--- src/rtl/memory_arbiter_pkg.sv ---
// Shared processor constants: default memory geometry, owner encoding and
// a helper for sizing the starvation counter.
package memory_arbiter_pkg;

  localparam int ADDR_W_DEF = 10;
  localparam int DATA_W_DEF = 32;

  typedef enum logic {
    OWN_FETCH = 1'b0,
    OWN_DATA  = 1'b1
  } owner_e;

  // Bits needed to hold 0..max_val; never less than one bit.
  function automatic int cnt_width(input int max_val);
    return (max_val < 1) ? 1 : $clog2(max_val + 1);
  endfunction

endpackage

--- src/rtl/memory_arbiter_starve_counter.sv ---
// Saturating up-counter with synchronous clear; counts fetch conflict losses.
module starve_counter
  import memory_arbiter_pkg::*;
#(
  parameter int MAX = 3,
  parameter int W   = cnt_width(MAX)
) (
  input  logic         clk,
  input  logic         reset,
  input  logic         inc,
  input  logic         clr,
  output logic [W-1:0] count
);

  logic [W-1:0] count_reg;

  always_ff @(posedge clk) begin
    if (reset || clr) begin
      count_reg <= '0;
    end else if (inc && (count_reg != W'(MAX))) begin
      count_reg <= count_reg + 1'b1;
    end
  end

  assign count = count_reg;

endmodule

--- src/rtl/memory_arbiter.sv ---
// Two-port (fetch/data) arbiter in front of a single-port synchronous memory.
// Data wins conflicts until fetch has lost STARVE_MAX in a row.
module memory_arbiter
  import memory_arbiter_pkg::*;
#(
  parameter int ADDR_W     = ADDR_W_DEF,
  parameter int DATA_W     = DATA_W_DEF,
  parameter int STARVE_MAX = 3
) (
  input  logic              clk,
  input  logic              reset,
  input  logic              fetchReq,
  input  logic [ADDR_W-1:0] fetchAddr,
  output logic              fetchGrant,
  output logic              fetchValid,
  output logic [DATA_W-1:0] fetchData,
  input  logic              dataReq,
  input  logic              dataWrite,
  input  logic [ADDR_W-1:0] dataAddr,
  input  logic [DATA_W-1:0] dataWriteData,
  output logic              dataGrant,
  output logic              dataValid,
  output logic [DATA_W-1:0] dataReadData,
  output logic              memEn,
  output logic              memWe,
  output logic [ADDR_W-1:0] memAddr,
  output logic [DATA_W-1:0] memWdata,
  input  logic [DATA_W-1:0] memRdata
);

  localparam int CNT_W = cnt_width(STARVE_MAX);

  logic [CNT_W-1:0] starve_cnt;
  logic             fetch_win;
  logic             data_win;
  logic             valid_reg;
  logic             write_reg;
  owner_e           owner_reg;

  // Reset gates arbitration so a request present during reset never issues.
  always_comb begin
    fetch_win = 1'b0;
    data_win  = 1'b0;
    if (!reset) begin
      if (fetchReq && (!dataReq || (starve_cnt == CNT_W'(STARVE_MAX)))) begin
        fetch_win = 1'b1;
      end else if (dataReq) begin
        data_win = 1'b1;
      end
    end
  end

  assign fetchGrant = fetch_win;
  assign dataGrant  = data_win;

  always_comb begin
    memEn    = 1'b0;
    memWe    = 1'b0;
    memAddr  = '0;
    memWdata = '0;
    if (fetch_win) begin
      memEn   = 1'b1;
      memAddr = fetchAddr;
    end else if (data_win) begin
      memEn    = 1'b1;
      memWe    = dataWrite;
      memAddr  = dataAddr;
      memWdata = dataWriteData;
    end
  end

  starve_counter #(
    .MAX (STARVE_MAX),
    .W   (CNT_W)
  ) u_starve_counter (
    .clk   (clk),
    .reset (reset),
    .inc   (fetchReq && data_win),
    .clr   (fetch_win),
    .count (starve_cnt)
  );

  always_ff @(posedge clk) begin
    if (reset) begin
      valid_reg <= 1'b0;
      write_reg <= 1'b0;
      owner_reg <= OWN_FETCH;
    end else begin
      valid_reg <= fetch_win || data_win;
      write_reg <= data_win && dataWrite;
      owner_reg <= data_win ? OWN_DATA : OWN_FETCH;
    end
  end

  assign fetchValid   = !reset && valid_reg && (owner_reg == OWN_FETCH);
  assign dataValid    = !reset && valid_reg && (owner_reg == OWN_DATA);
  assign fetchData    = fetchValid ? memRdata : '0;
  // Write acknowledgements return zero rather than stale memory output.
  assign dataReadData = (dataValid && !write_reg) ? memRdata : '0;

endmodule

--- config.mk ---
export PLATFORM = asap7
export DESIGN_NAME = memory_arbiter
export DESIGN_NICKNAME = d
export VERILOG_FILES = /design/src/rtl/memory_arbiter_pkg.sv /design/src/rtl/memory_arbiter_starve_counter.sv /design/src/rtl/memory_arbiter.sv
export SDC_FILE = /design/constraint.sdc
export NUM_CORES = 1
export LEC_CHECK = 0
export ABC_AREA = 0
export BUFFER_PORTS_ARGS = -buffer_cell BUFx2_ASAP7_75t_R
export CORE_AREA = 1 1 6.9 9.4
export CORNER = BC
export DETAILED_ROUTE_END_ITERATION = 6
export DIE_AREA = 0 0 7.9 10.4
export PLACE_DENSITY = 0.88
export SLEW_MARGIN = 25
export SYNTH_ARGS = -nofsm -noshare
export SYNTH_HDL_FRONTEND = slang
export SYNTH_SLANG_ARGS = --single-unit
--- constraint.sdc ---
# times in ps, capacitances in fF
create_clock -name clk -period 345 [get_ports clk]
set_input_delay 69 -clock clk [delete_from_list [all_inputs] [get_ports clk]]
set_output_delay 69 -clock clk [all_outputs]
set_load 1 [all_outputs]
==> impl_metrics.toml, run 1 <==
[run_status]
outcome = "finished, final reports clean"

[logic_synthesis]
synth_flop_cell = "DFFHQNx1"
synthDistinctLibCells = 19
async_reset_ff_frac = 0
synthTopCellsByCount = "AND2x2, AND3x1, BUFx2"
synth-warning-count = 1
synth.most_common_cell = "AND2x2"
yosysTopAreaCellShare = 0.394
syn-num-nets = 236
synth_area_um2 = 14.7
ys_ff_latch = 5
seq_area_frac_synth = 0.0995
synth_area_leaders = "AND2x2, AND3x1, DFFHQNx1"
synth_top_area_cell = "AND2x2"
synthCells = 147
syn_area_per_cell_um2 = 0.0997

[timing]
grt_setup_unrepaired = "no"
tightest_slew_ps = 158
finalHoldViolations = 0
slew_viol_final = 0
skew_ps = 0.826
timing.fmax_mhz = 3440
fin_setup_tns_ps = 0
fin_crit_ps = 290
finalSetupViolations = 0
finalCritPeriodShare = 0.842
slew_headroom = 0.508
setup_ws_ps = 54.7

[placement]
placed_cell_area_um2 = 29.5
dp_hpwl_um = 597
io_buffer_count = 200
place.gp.congestion = 0.598
pre_cts_slack_ps = 60.5

[floorplanning]
start_util = 0.310
rows = 30
die_h_um = 10.4
core_um2 = 47.2
io_pins = 201
dieArea_um2 = 82.2
die_x_um = 7.90

[final_layout]
n_antenna_cell = 0
largest_reg_flops = 2
fin_area_um2 = 29.8
drive_gt1_frac = 0.837
final-seq-area_um2 = 1.46
nFillCells = 289
syn2layout_area_growth_pct = 103
final_nets = 427
multiInputGateArea_um2 = 11.4

[clocking]
cts_resized = 0
hold_buffers = 0
insertion_delay_ps = 26
clock-sinks = 5
cts.path.max_buffers = 2
tritoncts.num_buffers = 3
h-tree-depth = 1
postCtsSetupBuffers = 0
path_clk_slew_ps = 9
cts_tree = "done"
clock-root-buffer = "BUFx2"

[critical_path]
cp_max_fo = 45
cp_data_arrival_time_ps = 221
reg2reg_setup_slack_ps = 184
setup.worst_path.class = "input port to output port"
crit_path_start_kind = "input port"
endpoint_kind = "output port"
ff2ff_path_depth = 3
cp_data_required_time_ps = 276

[pwr]
cellLeakagePower_nw = 20.6
ir_drop_uv = 1480
total_power_w = 0.000122
p_per_area_nw_per_um2 = 4100

[route]
routed-wl-m3_um = 273
drt_wl_total_um = 675
ant_nets = 0
vias = 2147
dr.pass1.iters = 4
wl_m4_um = 135
drc = 0
wl_per_cell_um = 1.70
routed_via_density = 5.41
first_iter_violations = 39
wl_m2_um = 176

[job]
max_cap_viol_count = 0

[global_routing]
grt_first_pass_wirelength_um = 974
track_usage = 0.0916
grt_pass1_vias = 2153
grt_overflow = 0
grt_max_degree = 46

[hold_path]
hold_path.class = "flip-flop to flip-flop"
min_path_cells = 2
==> cell families after synthesis <==
logic type / synth area share
AND/OR/NAND/NOR: 0.618
buffers and inverters: 0.122
AO/OA/AOI/OAI: 0.160
flip-flops: 0.0995
==> worst max-delay path, stage by stage <==
cell	delay [ps]
BUFx2	15
INVx2	11
OA211x2	62
AO22x2	37
BUFx2	14
==> metrics by stage <==
stage               cells  hold WS, ps  utilization
floorplan             147         48.7            -
global placement      393         52.5        0.625
detailed placement    393         52.7        0.625
CTS                   397         53.7        0.631
global route          397         55.2        0.631
finish                397         53.6        0.631
==> layout by cell type (no fill, tap or decap), types with 3 or more instances in the layout <==
cell type	instances
BUFx2	204
AND2x2	66
AO22x1	5
INVx1	4
AO21x1	5
DFFHQNx1	5
AO22x2	5
AND3x1	33
OA211x2	3
==> report_power, final <==
group | total, W | internal (W) | switching, W | leakage [nW]
clock | 0.0000242 | 0.0000152 | 0.00000905 | 0.174
combinational | 0.0000726 | 0.0000455 | 0.0000271 | 19.6
sequential | 0.0000255 | 0.0000232 | 0.00000227 | 0.805
==> layout make-up <==
type / count / area share
flip-flops and latches: 5 / 0.0489
well taps: 60 / 0.0587
clock buffers: 4 / 0.00978
repair buffers: 201 / 0.492
multi-input cells: 122 / 0.383
inverters: 5 / 0.00783
==> worst paths after layout <==
check | start | to
setup / recovery | reset | memAddr[4]
hold reg to reg | u_starve_counter.count[1] | u_starve_counter.count[1]
setup reg to reg | u_starve_counter.count[0] | write_reg
hold / removal | u_starve_counter.count[1] | u_starve_counter.count[1]
==> metal layers <==
layer	part of all wire	GRT usage
M7	0	0
M6	0	0
M5	0.13	0.0737
M4	0.20	0.0696
M3	0.40	0.166
M2	0.26	0.148
No activity file was read; power rests on OpenSTA's default activity.
==> run 2, diff against run 1 <==
- CORE_AREA: 1 1 6.9 9.4 -> 1 1 7.1 9.6
- DIE_AREA: 0 0 7.9 10.4 -> 0 0 8.1 10.6
- PLACE_DENSITY: 0.88 -> 0.84
- clock period: 345 -> 290 ps (I/O delays scaled with it)
==> impl_metrics.toml, run 2 (synthesis gave the netlist of run 1 again) <==
[run_status]
outcome = "finished, final reports clean"

[critical_path]
crit_path_start_kind = "flip-flop"
setup.worst_path.class = "flip-flop to output port"
slowest_delay_ps = 43
cp_data_required_time_ps = 232
cp_max_fo = 15
cp_cell_sequence = "OR2x2 > OA211x2 > BUFx3 > AO22x1 > BUFx2"
cp_top_family = "compound AO/OA/AOI/OAI gates"
path_buf_inv = 2
crit_slowest_cell = "DFFHQNx1"
endpoint_kind = "output port"
cp_data_arrival_time_ps = 192

[clocking]
postCtsSetupBuffers = 0
hold_buffers = 0
clock-root-buffer = "BUFx2"
tritoncts.num_buffers = 3
h-tree-depth = 1
clock-sinks = 5
path_clk_slew_ps = 10
cts_resized = 0
insertion_delay_ps = 26
cts_tree = "done"
cts.path.max_buffers = 2

[timing]
setup_ws_ps = 39.8
fin_setup_tns_ps = 0
skew_ps = 0.634
fin_crit_ps = 250
finalCritPeriodShare = 0.863
tightest_slew_ps = 92.8
slew_headroom = 0.710
grt_setup_unrepaired = "no"
finalHoldViolations = 0
timing.fmax_mhz = 4000
slew_viol_final = 0
finalSetupViolations = 0

[floorplanning]
start_util = 0.289
io_pins = 201
dieArea_um2 = 85.9
rows = 31
core_um2 = 50.6
die_h_um = 10.6
die_x_um = 8.10

[pwr]
power.internal_w = 0.000101
p_comb_frac = 0.606
ir_drop_uv = 857
power.switching_w = 0.0000471
cellLeakagePower_nw = 20.9
p_per_area_nw_per_um2 = 4890
seqPwrFrac = 0.193
switching_share = 0.319
pwr-share-clk = 0.201

[final_layout]
syn2layout_area_growth_pct = 106
final_common_cell = "BUFx2"
fin_util = 0.597
largest_reg_flops = 2
fin_area_um2 = 30.2
nFillCells = 281
n_antenna_cell = 0
final_nets = 431
drive_gt1_frac = 0.839
layout_common_cells = "BUFx2, AND2x2, AND3x1"

[placement]
dp_hpwl_um = 607
placed_cell_area_um2 = 29.9
place.gp.congestion = 0.591
pre_cts_slack_ps = 41.7
io_buffer_count = 200

[route]
routed_via_density = 5.46
ant_nets = 0
drc = 0
first_iter_violations = 39
wl_m2_um = 195
drt_wl_total_um = 682
vias = 2201
top_layer = "M5"
wl_m4_um = 122
wl_per_cell_um = 1.69
routed-wl-m3_um = 279
dr.pass1.iters = 4

[global_routing]
grt_pass1_vias = 2215
grt_first_pass_wirelength_mm = 1.02
grt_overflow = 0
track_usage = 0.0907
grt_max_degree = 34

[hold_path]
hold_path.class = "input port to flip-flop"

[job]
max_cap_viol_count = 0
==> run 2: final cells by class <==
type	count	area [µm²]	share of cell area
clock buffers	4	0.292	0.00965
inverters	5	0.233	0.00772
multi-input cells	122	11.4	0.377
flip-flops and latches	5	1.46	0.0483
well taps	62	1.81	0.0598
repair buffers	205	15.0	0.497
==> run 2: final timing paths <==
| check | start | cells past startpoint | slack, ps | to |
|---|---|---|---|---|
| hold reg to reg | u_starve_counter.count[1] | 2 | 54 | u_starve_counter.count[1] |
| hold / removal | dataWrite | 2 | 45 | write_reg |
| setup / recovery | u_starve_counter.count[0] | 5 | 40 | memAddr[3] |
| setup reg to reg | u_starve_counter.count[0] | 4 | 142 | write_reg |
==> run 2: through the flow <==
stage	hold WS [ps]	cells	total power [W]
4_1_cts	44.8	403	0.000149
5_1_grt	44.7	403	0.000153
3_3_place_gp	52.9	399	0.000118
6_report	45.3	403	0.000148
2_1_floorplan	48.7	147	0.0000694
3_5_place_dp	52.6	399	0.000119
==> run 2: power groups by stage <==
stage | Combinational [W] | Sequential, W | Clock, W
floorplan | 0.0000403 | 0.0000291 | 0
global placement | 0.0000890 | 0.0000290 | 0
detailed placement | 0.0000899 | 0.0000290 | 0
CTS | 0.0000901 | 0.0000285 | 0.0000300
global route | 0.0000934 | 0.0000285 | 0.0000308
finish | 0.0000896 | 0.0000285 | 0.0000297
==> run 2: layer usage <==
metal  track usage  up-vias
M1               -      878
M2           0.157      986
M3           0.166      233
M4          0.0658      104
M5          0.0639        0
M6               0        0
M7               0        -
==> run 3, diff against run 2 <==
- ABC_AREA: 0 -> default
- CORE_AREA: 1 1 7.1 9.6 -> 1 1 7.3 9.9
- DIE_AREA: 0 0 8.1 10.6 -> 0 0 8.3 10.9
- PLACE_DENSITY: 0.84 -> 0.83
- SYNTH_HIERARCHICAL: default -> 1
- SYNTH_MINIMUM_KEEP_SIZE: default -> 0
==> impl_metrics.toml, run 3 <==
[placement]
place.gp.congestion = 0.548
dp_hpwl_um = 584
pre_cts_slack_ps = 58.4
io_buffer_count = 200

[pwr]
power.internal_w = 0.000102
seqPwrFrac = 0.188
switching_share = 0.315
p_comb_frac = 0.620
p_per_area_nw_per_um2 = 4730
ir_drop_uv = 737
pwr-share-clk = 0.192
cellLeakagePower_nw = 22.8
power.switching_w = 0.0000472

[clocking]
tritoncts.num_buffers = 3
path_clk_slew_ps = 9
clock-root-buffer = "BUFx2"
cts_tree = "done"
clock-sinks = 5
cts.path.max_buffers = 2
h-tree-depth = 1
cts_resized = 0
postCtsSetupBuffers = 0
insertion_delay_ps = 26
hold_buffers = 0

[floorplanning]
die_h_um = 10.9
io_pins = 201
core_um2 = 54.1
rows = 32
start_util = 0.301
die_x_um = 8.30
dieArea_um2 = 90.5

[route]
dr.pass1.iters = 3
wl_per_cell_um = 1.61
ant_nets = 0
drc = 0
routed_via_density = 5.29
vias = 2142
drt_wl_total_um = 652
first_iter_violations = 66

[logic_synthesis]
seq_area_frac_synth = 0.0894
synth_area_um2 = 16.3
async_reset_ff_frac = 0
synthCells = 149
syn-num-nets = 238
syn_area_per_cell_um2 = 0.109
synthTopCellsByCount = "AND2x2, AND3x1, AND2x4"
yosysTopAreaCellShare = 0.252
synthDistinctLibCells = 17
synth.most_common_cell = "AND2x2"
ys_ff_latch = 5
synth-warning-count = 33
synth_top_area_cell = "AND2x2"
synth_area_leaders = "AND2x2, AND2x4, AND3x1"
synth_flop_cell = "DFFHQNx1"

[critical_path]
cp_max_fo = 48
endpoint_kind = "output port"
cp_data_arrival_time_ps = 201
reg2reg_setup_slack_ps = 111
r2r_start = "u_starve_counter/count[0]"
cp_data_required_time_ps = 232
setup.worst_path.class = "flip-flop to output port"
crit_path_start_kind = "flip-flop"
ff2ff_path_depth = 8
worstReg2RegEnd = "u_starve_counter/count[1]"

[timing]
skew_ps = 0.770
fin_setup_tns_ps = 0
grt_setup_unrepaired = "no"
setup_ws_ps = 31.3
tightest_slew_ps = 68.9
finalCritPeriodShare = 0.892
finalHoldViolations = 0
fin_crit_ps = 259
timing.fmax_mhz = 3870
finalSetupViolations = 0
slew_headroom = 0.785
slew_viol_final = 0

[final_layout]
syn2layout_area_growth_pct = 94.0
n_antenna_cell = 0
final_common_cell = "BUFx2"
final_nets = 431
drive_gt1_frac = 0.827
largest_reg_flops = 2
layout_common_cells = "BUFx2, AND2x2, AND3x1, AND2x4, AO22x1"

[global_routing]
grt_pass1_vias = 2232
grt_first_pass_wirelength_um = 995
grt_max_degree = 49
track_usage = 0.0848
grt_overflow = 0

[hold_path]
min_path_cells = 2
hold_path.class = "input port to flip-flop"
hold_start = "reset"
min_to = "owner_reg"

[run_status]
outcome = "finished, final reports clean"

[job]
max_cap_viol_count = 0
[run 3: stage by stage]
step	cells	cell area [µm²]	utilization	power, W	hold slack (ps)
final	405	31.6	0.584	0.000150	41.0
after global routing	405	31.6	0.584	0.000156	40.3
after CTS	405	31.6	0.584	0.000151	40.6
after detailed placement	401	31.3	0.579	0.000122	49.0
after global placement	401	31.3	0.579	0.000121	48.8
after floorplan	149	16.3	-	0.0000736	47.0
[run 3: area by class of cell]
| class | instances | area, µm² |
|---|---|---|
| Inverter | 7 | 0.350 |
| Timing Repair Buffer | 203 | 14.9 |
| Multi-Input combinational cell | 122 | 12.8 |
| Sequential cell | 5 | 1.46 |
| Clock buffer | 4 | 0.292 |
| Tap cell | 64 | 1.87 |
| Fill cell | 335 | 22.5 |
[run 3: power groups by stage]
stage	sequential [W]	clock, W	combinational (W)
final	0.0000282	0.0000287	0.0000928
after detailed placement	0.0000287	0	0.0000933
after CTS	0.0000282	0.0000294	0.0000934
after floorplan	0.0000289	0	0.0000447
after global routing	0.0000282	0.0000306	0.0000967
after global placement	0.0000287	0	0.0000923
[run 3: routing by layer]
layer  global-route usage  vias up  wire, µm
M5                 0.0620        0        76
M4                 0.0620       99       116
M3                  0.156      234       275
M6                      0        0         0
M7                      0        -         0
M1                      -      872         -
M2                  0.141      937       183
[run 3: critical path, stage by stage (launching register included)]
cell	delay (ps)
DFFHQNx1	47
INVx4	9
AND2x4	15
AOI211x1	16
BUFx6f	25
AO22x1	32
BUFx2	14
[run 3: worst max-delay path by stage]
| stage | start | end | slack (ps) | cells past startpoint |
|---|---|---|---|---|
| after CTS | u_starve_counter/count[0] | memAddr[6] | 37 | 6 |
| after global placement | reset | fetchData[19] | 59 | 6 |
| after detailed placement | reset | fetchData[19] | 58 | 6 |
| after global routing | u_starve_counter/count[0] | memAddr[2] | 24 | 6 |
| final | u_starve_counter/count[0] | memAddr[2] | 31 | 6 |
| after floorplan | u_starve_counter/count[0] | memWdata[0] | 92 | 6 |
[run 3: kinds of logic (layout without fill, tap and decap cells)]
group,Yosys count,in the layout,synth area share
AOI/OAI and AO/OA,15,15,0.126
buffers and inverters,22,214,0.128
DFF,5,5,0.0894
and+or+nand+nor,107,107,0.657
